--- config.mk ---
export PLATFORM = asap7
export DESIGN_NAME = exp_arbiter_flat
export DESIGN_NICKNAME = d
export VERILOG_FILES = /design/src/rtl/exp_arbiter_if.sv /design/src/rtl/exp_arbiter.sv /design/src/flat_wrapper.sv
export SDC_FILE = /design/constraint.sdc
export NUM_CORES = 1
export LEC_CHECK = 0
export ABC_AREA = 1
export BUFFER_PORTS_ARGS = -buffer_cell BUFx4_ASAP7_75t_R
export CAP_MARGIN = 0
export CORE_UTILIZATION = 35
export CORNER = BC
export DETAILED_ROUTE_END_ITERATION = 7
export PLACE_DENSITY = 0.59
export SYNTH_ARGS = -nofsm -noshare
export SYNTH_HDL_FRONTEND = slang
export SYNTH_SLANG_ARGS = --single-unit
--- constraint.sdc ---
# times in ps, capacitances in fF
create_clock -name clk -period 160 [get_ports clk]
set_clock_uncertainty 10 [all_clocks]
set_input_delay 8 -clock clk [delete_from_list [all_inputs] [get_ports clk]]
set_output_delay 8 -clock clk [all_outputs]
set_load 1 [all_outputs]
--- src/rtl/exp_arbiter_if.sv ---
// rtl/exp_arbiter_if.sv - exception source / CP0 handshake bundle for exp_arbiter
interface exp_arbiter_if #(
  parameter int NSRC = 3,
  parameter int IDW  = 3
) ();
  logic [NSRC-1:0] irq_in;
  logic [NSRC-1:0] mask;
  logic            exp_block;
  logic            exp_taken;
  logic            is_eret;
  logic [NSRC-1:0] exp_src;
  logic [IDW-1:0]  cur_id;
  logic            busy;
  logic [NSRC-1:0] pending;

  // Sources and CP0 side: drives requests and control, observes the arbiter.
  modport master (
    output irq_in, mask, exp_block, exp_taken, is_eret,
    input  exp_src, cur_id, busy, pending
  );

  // Arbiter side.
  modport slave (
    input  irq_in, mask, exp_block, exp_taken, is_eret,
    output exp_src, cur_id, busy, pending
  );
endinterface

--- src/rtl/exp_arbiter.sv ---
// rtl/exp_arbiter.sv - exception request arbiter feeding CP0 ExpSrc (optional EXP_ARB_ROUNDROBIN_EN)
module exp_arbiter #(
  parameter int NSRC = 3,
  parameter int IDW  = 3
) (
  input  logic          clk,
  input  logic          reset,
  exp_arbiter_if.slave  bus
);

  typedef enum logic [1:0] {
    IDLE    = 2'd0,
    REQ     = 2'd1,
    SERVICE = 2'd2
  } state_t;

  state_t          state_q, state_d;
  logic [NSRC-1:0] pending_q, pending_d;
  logic [NSRC-1:0] exp_src_q, exp_src_d;
  logic [IDW-1:0]  cur_id_q, cur_id_d;
  logic [NSRC-1:0] eligible;
  logic [NSRC-1:0] clr;
  logic [NSRC-1:0] cur_sel;
  logic [IDW-1:0]  winner;
  logic            grant;
`ifdef EXP_ARB_ROUNDROBIN_EN
  logic [IDW-1:0]  rr_q, rr_d;
  logic [IDW-1:0]  cand;
`endif

  // One-hot decode built by comparison so index widths never mismatch.
  function automatic logic [NSRC-1:0] onehot(input logic [IDW-1:0] id);
    logic [NSRC-1:0] v;
    for (int i = 0; i < NSRC; i++) v[i] = (id == IDW'(i));
    return v;
  endfunction

  // Eligibility and winner selection.
  always_comb begin
    eligible = bus.pending & ~bus.mask;
    winner   = '0;
`ifdef EXP_ARB_ROUNDROBIN_EN
    cand     = '0;
    for (int k = NSRC - 1; k >= 0; k--) begin
      cand = IDW'((int'(rr_q) + k) % NSRC);
      if ((eligible & onehot(cand)) != '0) winner = cand;
    end
`else
    for (int i = NSRC - 1; i >= 0; i--) begin
      if ((eligible & onehot(IDW'(i))) != '0) winner = IDW'(i);
    end
`endif
    grant = (eligible != '0) && !bus.exp_block;
  end

  // Next-state, output and pending-clear logic.
  always_comb begin
    state_d   = state_q;
    exp_src_d = exp_src_q;
    cur_id_d  = cur_id_q;
    clr       = '0;
    cur_sel   = onehot(cur_id_q);
`ifdef EXP_ARB_ROUNDROBIN_EN
    rr_d      = rr_q;
`endif
    case (state_q)
      IDLE: begin
        exp_src_d = '0;
        if (grant) begin
          state_d   = REQ;
          exp_src_d = onehot(winner);
          cur_id_d  = winner;
        end
      end
      REQ: begin
        // Acceptance beats withdrawal when both happen in the same cycle.
        if (bus.exp_taken) begin
          state_d   = SERVICE;
          exp_src_d = '0;
          clr       = cur_sel;
`ifdef EXP_ARB_ROUNDROBIN_EN
          rr_d      = (cur_id_q == IDW'(NSRC - 1)) ? '0 : cur_id_q + 1'b1;
`endif
        end else if (((bus.mask & cur_sel) != '0) || bus.exp_block) begin
          state_d   = IDLE;
          exp_src_d = '0;
        end
      end
      SERVICE: begin
        exp_src_d = '0;
        if (bus.is_eret) state_d = IDLE;
      end
      default: begin
        state_d   = IDLE;
        exp_src_d = '0;
      end
    endcase
    // A new event wins over a same-cycle clear so it is never lost.
    pending_d = (pending_q & ~clr) | bus.irq_in;
  end

  // State and output registers with asynchronous reset.
  always_ff @(posedge clk or posedge reset) begin
    if (reset) begin
      state_q   <= IDLE;
      pending_q <= '0;
      exp_src_q <= '0;
      cur_id_q  <= '0;
`ifdef EXP_ARB_ROUNDROBIN_EN
      rr_q      <= '0;
`endif
    end else begin
      state_q   <= state_d;
      pending_q <= pending_d;
      exp_src_q <= exp_src_d;
      cur_id_q  <= cur_id_d;
`ifdef EXP_ARB_ROUNDROBIN_EN
      rr_q      <= rr_d;
`endif
    end
  end

  assign bus.exp_src = exp_src_q;
  assign bus.cur_id  = cur_id_q;
  assign bus.busy    = (state_q != IDLE);
  assign bus.pending = pending_q;

endmodule
--- src/flat_wrapper.sv ---
// flat-port wrapper written by rule: the top's interface ports become plain ports
module exp_arbiter_flat 
#(
  parameter int NSRC = 3,
  parameter int IDW  = 3
)
  (clk, reset, bus_irq_in, bus_mask, bus_exp_block, bus_exp_taken, bus_is_eret, bus_exp_src, bus_cur_id, bus_busy, bus_pending);
  exp_arbiter_if #(.NSRC(NSRC), .IDW(IDW)) bus_i ();
  input  logic clk;
  input  logic reset;
  input wire logic [$bits(bus_i.irq_in)-1:0] bus_irq_in;
  input wire logic [$bits(bus_i.mask)-1:0] bus_mask;
  input wire logic [$bits(bus_i.exp_block)-1:0] bus_exp_block;
  input wire logic [$bits(bus_i.exp_taken)-1:0] bus_exp_taken;
  input wire logic [$bits(bus_i.is_eret)-1:0] bus_is_eret;
  output wire logic [$bits(bus_i.exp_src)-1:0] bus_exp_src;
  output wire logic [$bits(bus_i.cur_id)-1:0] bus_cur_id;
  output wire logic [$bits(bus_i.busy)-1:0] bus_busy;
  output wire logic [$bits(bus_i.pending)-1:0] bus_pending;
  assign bus_i.irq_in = bus_irq_in;
  assign bus_i.mask = bus_mask;
  assign bus_i.exp_block = bus_exp_block;
  assign bus_i.exp_taken = bus_exp_taken;
  assign bus_i.is_eret = bus_is_eret;
  assign bus_exp_src = bus_i.exp_src;
  assign bus_cur_id = bus_i.cur_id;
  assign bus_busy = bus_i.busy;
  assign bus_pending = bus_i.pending;
  exp_arbiter #(.NSRC(NSRC), .IDW(IDW)) u_core (.clk(clk), .reset(reset), .bus(bus_i));
endmodule
==> impl_metrics.toml, run 1 <==
[run_status]
status = "finished, final reports clean"

[timing]
holdWs_ps = 1.57
max_freq_mhz = 6780
fin_setup_tns_ps = 0
setup_violations = 0
rsz0062_at_grt = "false"
report.final.slew_viol_count = 0
tightest_slew_ps = 62.2
setup_ws_ps = 12.4
hold_viol = 0
period_needed_ps = 148
fin_crit_sh = 0.922
maxSlewHeadroom = 0.806

[grt]
grt_pass1_vias = 702
grt_max_degree = 11
grt_pass1_wl_um = 288
grt_use_total = 0.0451
grt_overflow = 0

[setup_path]
timing.rr.start = "u_core.bus.cur_id[1]"
r2r-end = "u_core.bus.exp_src[0]"
crit_required_ps = 167
worst-path-max-fanout = 4
cp-start-kind = "flop"
arrival_ps = 154
cpPeakStageDelay_ps = 62
cp-end-kind = "flop"
r2r_slack_ps = 12
cpMaxStageDelayCell = "DFFASRHQNx1"
worstRegToRegCells = 6
worstSetupPathType = "reg2reg"
crit_chain = "INVx6 -> NAND2x2 -> NOR2x2 -> NOR2x2 -> NAND2x2 -> OAI21x1"
path_buf_inv = 1
cp_top_family = "flip-flops"

[drt]
via_per_inst = 4.42
dr.first_iter.drc_count = 2
vias = 659
drt-pass1-iter-count = 2
drt_wl_total_um = 164
drc_errors = 0
wl_per_cell_um = 1.10
ant_nets = 0

[die]
io_pins = 21
fp.dieH_um = 7.16
die_w_um = 7.16
core_um2 = 24.9
start_util = 0.374
std_cell_rows = 18
die_area_um2 = 51.3

[cts]
cts-resized-gates = 0
postCtsSetupRepairBufs = 0
clk_path_buf_depth = 2
postCtsHoldBufs = 10
root_buffer = "BUFx2"
clock_latency_ps = 29
path_clk_slew_ps = 15
cts_tree = "built"
clkSinkCount = 10
cts_buffers = 3
h-tree-depth = 1

[min_path]
min_from = "bus_is_eret"
hold_depth = 4
min_to = "u_core.state_q[1]"
hold_path_class = "in2reg"

[final_layout]
antenna_cells = 0
area_delta_synth_final_pct = 46.6
fin_nets = 125
postLayoutCellArea_um2 = 13.7
layout-drive-gt1-share = 0.416

[place]
place_area_um2 = 12.5
hpwl_um = 143
port_buffers = 19
dp_slack_ps = 14.0
place_congestion = 0.491

[yosys]
yosys.area_share.adder = 0
synth-compound-area-share = 0.133
yosysSeqAreaShare = 0.407
synth_simple_gate_area_frac = 0.316
syn_area_um2 = 9.32
synth-xor-area-share = 0
synth_warnings = 1
synth_comb_area_leader = "simple AND/OR/NAND/NOR gates"
synth_seq_cells = 10
syn_area_per_cell_um2 = 0.131
synth_cell_types = 22
syn_inst = 71

[power]
ir_worst_vdd_uv = 9190
leakage_nw = 7.39
powerDensity_nw_per_um2 = 28200
power_w = 0.000386

[run]
max_cap_violations = 0
## kinds of logic after synthesis
group,Yosys count
DFF,10
buffers and inverters,21
other,2
AOI/OAI and AO/OA,12
and+or+nand+nor,26
## cell type report
class                   instances  area, um^2
inverters                      19       0.919
tie cells                      11       0.481
fillers                       167        11.3
flip-flops and latches         10        3.79
multi-input cells              38        4.18
well taps                      36        1.05
repair buffers                 31        2.84
clock buffers                   4       0.394
## layout by cell type (no fill, tap or decap)
cell type,instances
NAND3x1,1
BUFx2,13
NOR2x1,8
AND2x2,1
NOR3x1,1
AND2x4,1
OA21x2,1
AOI21x1,1
INVx6,1
BUFx3,2
INVx2,1
AND3x1,1
AO21x1,5
TIELOx1,1
OAI21x1,5
BUFx8,1
INVx1,17
BUFx4,19
DFFASRHQNx1,10
TIEHIx1,10
AND3x4,1
NOR2x2,3
NAND2x2,3
NAND2x1,6
## registers in the layout (all words and copies together), names as in the netlist
register,flops
u_core.bus.cur_id,2
u_core.state_q,2
u_core.bus.pending,3
u_core.bus.exp_src,3
## worst reg2reg max path, stage delays in order, from the launching register on
cell and delay, ps:
DFFASRHQNx1 62, INVx6 11, NAND2x2 12, NOR2x2 9, NOR2x2 11, NAND2x2 10, OAI21x1 10
## report_power, final
part / leakage (nW) / total (W) / switching [W] / internal, W
sequential: 1.13 / 0.000118 / 0.0000200 / 0.0000983
clock: 0.283 / 0.0000858 / 0.0000328 / 0.0000530
combinational: 5.98 / 0.000182 / 0.0000890 / 0.0000926
## routing by layer
layer,GRT usage,share of wire,wire length [um]
M2,0.0925,0.38,62
M3,0.0887,0.48,79
M4,0.0199,0.073,12
M5,0.0203,0.061,10
M6,0,0,0
M7,0,0,0
## how the worst max path moves through the flow
stage / slack, ps / endpoint / cells past startpoint / from
floorplan: 17 / u_core.bus.exp_src[0] / 6 / u_core.bus.cur_id[1]
global placement: 15 / u_core.bus.exp_src[1] / 6 / u_core.bus.cur_id[1]
detailed placement: 14 / u_core.bus.exp_src[0] / 6 / u_core.bus.cur_id[1]
CTS: 13 / u_core.bus.exp_src[0] / 6 / u_core.bus.cur_id[1]
global route: 9 / u_core.bus.exp_src[2] / 6 / u_core.bus.cur_id[1]
finish: 12 / u_core.bus.exp_src[0] / 6 / u_core.bus.cur_id[1]
## metrics by stage
stage / util / std cells
global route: 0.548 / 149
finish: 0.548 / 149
detailed placement: 0.503 / 135
global placement: 0.503 / 135
CTS: 0.548 / 149
floorplan: - / 80
## synthesized netlist by cell type
cell	n	share of area
AND2x2	1	0.0094
AND2x4	1	0.016
AND3x1	1	0.0094
AND3x4	1	0.022
AO21x1	5	0.047
AOI21x1	1	0.013
BUFx12f	1	0.028
BUFx2	1	0.0078
DFFASRHQNx1	10	0.41
INVx1	17	0.080
INVx2	1	0.0063
INVx6	1	0.013
NAND2x1	6	0.056
NAND2x2	3	0.047
NAND3x1	1	0.017
NOR2x1	8	0.075
NOR2x2	3	0.047
NOR3x1	1	0.017
OA21x2	1	0.011
OAI21x1	5	0.063
TIEHIx1	1	0.0047
TIELOx1	1	0.0047
Note: power is estimated with default switching activity, not from simulation.
==> run 2: changes to the inputs <==
clock period = 170 ps   (was 160 ps; I/O delays follow)
==> run 2 against run 1 <==
- design area shrank 0.75%
- clock power shrank 4.8%
- critical path depth shrank 1
- first-iteration DRC count grew to 5.0 times the previous value
- combinational power shrank 16%
- clock-buffer cell count is the same
- total power shrank 8.0%
- sequential power is essentially flat
- core utilization shrank 0.41 points
- via count grew 4.7%
- sequential share of layout area grew 0.21 points
- maximum frequency shrank 5.9%
- critical path type unchanged
==> impl_metrics.toml, run 2 (synthesized netlist as in run 1, its figures left out) <==
[timing]
hold_viol = 0
max_freq_mhz = 6380
maxSlewHeadroom = 0.808
fin_crit_sh = 0.922
period_needed_ps = 157
holdWs_ps = 4.02
rsz0062_at_grt = "false"
tightest_slew_ps = 61.4
fin_setup_tns_ps = 0
report.final.slew_viol_count = 0
setup_violations = 0

[cts]
clock_latency_ps = 29
clkSinkCount = 10
clk_path_buf_depth = 2
path_clk_slew_ps = 16
h-tree-depth = 1
cts_buffers = 3
cts-resized-gates = 0
cts_tree = "built"
root_buffer = "BUFx2"

[place]
port_buffers = 19
hpwl_um = 139
place_congestion = 0.490

[power]
ir_worst_vdd_uv = 7750
cellInternalPower_w = 0.000222
p_comb_frac = 0.430
power_w = 0.000355
switching_share = 0.375
powerDensity_nw_per_um2 = 26200
power_frac_seq = 0.339
pwr-share-clk = 0.230
leakage_nw = 7.25
power_switching_w = 0.000133

[die]
io_pins = 21
core_um2 = 24.9
die_area_um2 = 51.3
die_w_um = 7.16
fp.dieH_um = 7.16
start_util = 0.374
std_cell_rows = 18

[final_layout]
area_delta_synth_final_pct = 45.5
fin_nets = 124
layout_common_cells = "19 x BUFx4, 17 x INVx1, 14 x BUFx2"
antenna_cells = 0
layout-drive-gt1-share = 0.411
final_common_cell = "BUFx4"

[drt]
dr.first_iter.drc_count = 10
ant_nets = 0
dr_wl_m3_um = 82
wl_m4_um = 15
vias = 690
wl_m2_um = 62
wl_per_cell_um = 1.14
drc_errors = 0
via_per_inst = 4.66
drt-pass1-iter-count = 2
drt_wl_total_um = 169
routed.top_layer = "M5"

[run]
max_cap_violations = 0

[grt]
grt_pass1_wl_um = 278
grt_max_degree = 11
grt_overflow = 0
grt_pass1_vias = 684
grt_use_total = 0.0449

[setup_path]
cpPeakStageDelay_ps = 66
r2r_slack_ps = 13
cp-start-kind = "flop"
worstSetupPathType = "reg2reg"
crit_required_ps = 175
arrival_ps = 162
cp-end-kind = "flop"
worst-path-max-fanout = 7
cpMaxStageDelayCell = "DFFASRHQNx1"
startpoint = "u_core.bus.cur_id[0]"
cp_top_family = "flip-flops"
timing.rr.start = "u_core.bus.cur_id[0]"
path_buf_inv = 0
crit_chain = "NAND2x2 -> NOR2x2 -> NOR2x2 -> NAND2x2 -> OAI21x1"

[run_status]
status = "finished, final reports clean"

[min_path]
min_from = "bus_mask[2]"
hold_path_class = "in2reg"
run 2: path summary, 6_finish.rpt:
| path | to | cells after the start |
|---|---|---|
| min | u_core.bus.cur_id[1] | 4 |
| min reg2reg | u_core.bus.exp_src[0] | 1 |
| max reg2reg | u_core.bus.exp_src[2] | 5 |
| min in group asynchronous | u_core.bus.cur_id[0] | 4 |
| max in group asynchronous | u_core.bus.exp_src[1] | 4 |
| max | u_core.bus.exp_src[2] | 5 |
run 2: power groups by stage:
| stage | clock network [W] | registers [W] | logic (W) |
|---|---|---|---|
| after floorplan | 0 | 0.000113 | 0.000131 |
| after global placement | 0 | 0.000122 | 0.000148 |
| after detailed placement | 0 | 0.000123 | 0.000148 |
| final | 0.0000817 | 0.000121 | 0.000153 |
| after global routing | 0.0000858 | 0.000122 | 0.000161 |
| after CTS | 0.0000829 | 0.000121 | 0.000154 |
run 2: worst min-delay path: cells and delay by family:
| family | cells | cell delay (ps) |
|---|---|---|
| AOI/OAI and AO/OA | 1 | 7 |
| buffers and inverters | 1 | 15 |
| and+or+nand+nor | 2 | 26 |
run 2: timing repair:
item	CTS	global route
setup buffers	0	0
hold endpoints to repair	15	1
hold buffers	10	1
run 2: layout make-up:
cell class | count | area (um^2)
clock buffers | 4 | 0.394
fillers | 152 | 11.4
inverters | 19 | 0.919
multi-input cells | 38 | 4.18
flip-flops and latches | 10 | 3.79
well taps | 36 | 1.05
tie cells | 11 | 0.481
repair buffers | 30 | 2.74
run 2: routing by layer:
layer / track usage / up-vias
M1: - / 276
M2: 0.0857 / 359
M3: 0.0855 / 40
M4: 0.0256 / 15
M5: 0.0254 / 0
M6: 0 / 0
M7: 0 / -
run 2: through the flow:
step / area (um^2) / utilization / worst slack [ps] / std cells
2_1_floorplan: 9.71 / - / 27.3 / 80
3_3_place_gp: 12.4 / 0.496 / 19.8 / 133
3_5_place_dp: 12.4 / 0.496 / 17.3 / 133
4_1_cts: 13.5 / 0.541 / 13.1 / 147
5_1_grt: 13.6 / 0.544 / 8.83 / 148
6_report: 13.6 / 0.544 / 13.2 / 148
==> run 3: changes to the inputs <==
PLACE_DENSITY = 0.61   (was 0.59)
clock period = 130 ps   (was 170 ps; I/O delays follow)
==> run 3 against run 2 <==
- the flow now finishes with violations (setup timing)
- sequential power rose by 16%
- core utilization is 7.4 points higher
- clock-buffer cell count down 1
- worst hold slack gained 3.0 ps
- combinational power increased by 120%
- die area unchanged
- non-clock buffer count is 13 higher
- setup slack lost 23 ps
- critical path type unchanged
- maximum frequency rose by 12%
==> impl_metrics.toml, run 3 (synthesized netlist as in run 1, its figures left out) <==
[final_layout]
layout-drive-gt1-share = 0.524
fin_nets = 137
final_cells = 160
area_delta_synth_final_pct = 65.3
layout_common_cells = "15 x BUFx2, 15 x BUFx4, 14 x INVx1"
antenna_cells = 0
post-route-util = 0.618

[setup_path]
crit_required_ps = 136
timing.rr.start = "u_core.bus.cur_id[1]"
crit_chain = "BUFx6f -> INVx6 -> NAND2x2 -> NOR2x2 -> NOR2x2 -> NAND2x2 -> OAI21x1"
r2r-end = "u_core.bus.exp_src[2]"
cp-end-kind = "flop"
worstSetupPathType = "reg2reg"
cp-start-kind = "flop"
worstRegToRegCells = 7
r2r_slack_ps = -10
cpPeakStageDelay_ps = 43
cpMaxStageDelayCell = "DFFASRHQNx1"
arrival_ps = 146
worst-path-max-fanout = 3

[timing]
maxSlewHeadroom = 0.802
fin_crit_sh = 1.08
rsz0062_at_grt = "true"
report.final.slew_viol_count = 0
max_freq_mhz = 7130
setup_violations = 11
holdWs_ps = 7.02
period_needed_ps = 140
tightest_slew_ps = 63.4
setup_ws_ps = -10.2
hold_viol = 0

[drt]
via_per_inst = 4.46
dr.first_iter.drc_count = 8
vias = 713
drc_errors = 0
drt-pass1-iter-count = 2
ant_nets = 0
drt_wl_total_um = 186
wl_per_cell_um = 1.16

[power]
powerDensity_nw_per_um2 = 35200
ir_worst_vdd_uv = 12300
leakage_nw = 9.53

[cts]
cts_buffers = 3
root_buffer = "BUFx2"
h-tree-depth = 1
clock_latency_ps = 28
cts_tree = "built"
clk_path_buf_depth = 2
clkSinkCount = 10
path_clk_slew_ps = 13

[min_path]
hold_depth = 5
min_to = "u_core.bus.cur_id[1]"
min_from = "bus_exp_block"
hold_path_class = "in2reg"

[grt]
grt_use_total = 0.0504
grt_max_degree = 11
grt_pass1_vias = 709
grt_overflow = 0
grt_pass1_wl_um = 319

[run_status]
violations = "setup timing"
status = "finished, violations left"

[die]
fp.dieH_um = 7.16
die_area_um2 = 51.3
start_util = 0.374
std_cell_rows = 18
die_w_um = 7.16
core_um2 = 24.9
io_pins = 21

[place]
dp_cells = 141
port_buffers = 19
hpwl_um = 144
place_congestion = 0.467
dp_slack_ps = -14.7

[run]
max_cap_violations = 0
[run 3: layout make-up]
cell class,count,area [um^2]
tie,11,0.481
inverter,19,0.977
timing repair buffer,43,4.27
fill,142,9.54
multi-input combinational,38,4.61
tap,36,1.05
sequential,10,3.79
clock buffer,3,0.219
[run 3: where the power goes]
group / leakage [nW] / switching, W / total, W / internal (W)
registers: 1.13 / 0.0000192 / 0.000140 / 0.000121
clock network: 0.130 / 0.0000367 / 0.0000678 / 0.0000311
logic: 8.26 / 0.000147 / 0.000333 / 0.000186
[run 3: worst max path at each step]
stage                         start                     to  slack [ps]  depth (start not counted)
6_report       u_core.bus.cur_id[1]  u_core.bus.exp_src[2]         -10                          7
5_1_grt        u_core.bus.cur_id[1]  u_core.bus.exp_src[2]         -15                          7
4_1_cts        u_core.bus.cur_id[0]  u_core.bus.exp_src[2]         -10                          6
3_5_place_dp   u_core.bus.cur_id[0]  u_core.bus.exp_src[2]         -15                          5
3_3_place_gp   u_core.bus.cur_id[0]  u_core.bus.exp_src[2]         -13                          5
2_1_floorplan  u_core.bus.cur_id[1]  u_core.bus.exp_src[0]         -13                          6
[run 3: metrics by stage]
stage	power, W	area [um^2]	TNS (ps)
detailed placement	0.000397	13.1	-76.1
finish	0.000541	15.4	-69.8
floorplan	0.000319	9.71	-48.8
global route	0.000562	15.4	-117
CTS	0.000534	15.2	-72.2
global placement	0.000395	13.1	-63.3
[run 3: what timing repair did]
action | 4_1_cts | 5_1_grt
pin swaps | 7 | 8
hold buffers | 12 | 0
gates resized for setup | 21 | 1
gates cloned | 0 | 0
hold endpoints to repair | 17 | 0
setup buffers | 2 | 2
endpoints found under the setup margin | 14 | 14
[run 3: routing by layer]
metal / wire length (um) / GRT usage / vias to the layer above
M1: - / - / 300
M2: 69 / 0.102 / 360
M3: 90 / 0.0994 / 38
M4: 14 / 0.0207 / 15
M5: 11 / 0.0262 / 0
M6: 0 / 0 / 0
M7: 0 / 0 / -
[run 3: critical path: cells and delay by family, from the launching register on]
family / cells / cell delay, ps
AO/OA/AOI/OAI: 1 / 10
buffers and inverters: 2 / 23
AND/OR/NAND/NOR: 4 / 39
flip-flops: 1 / 43
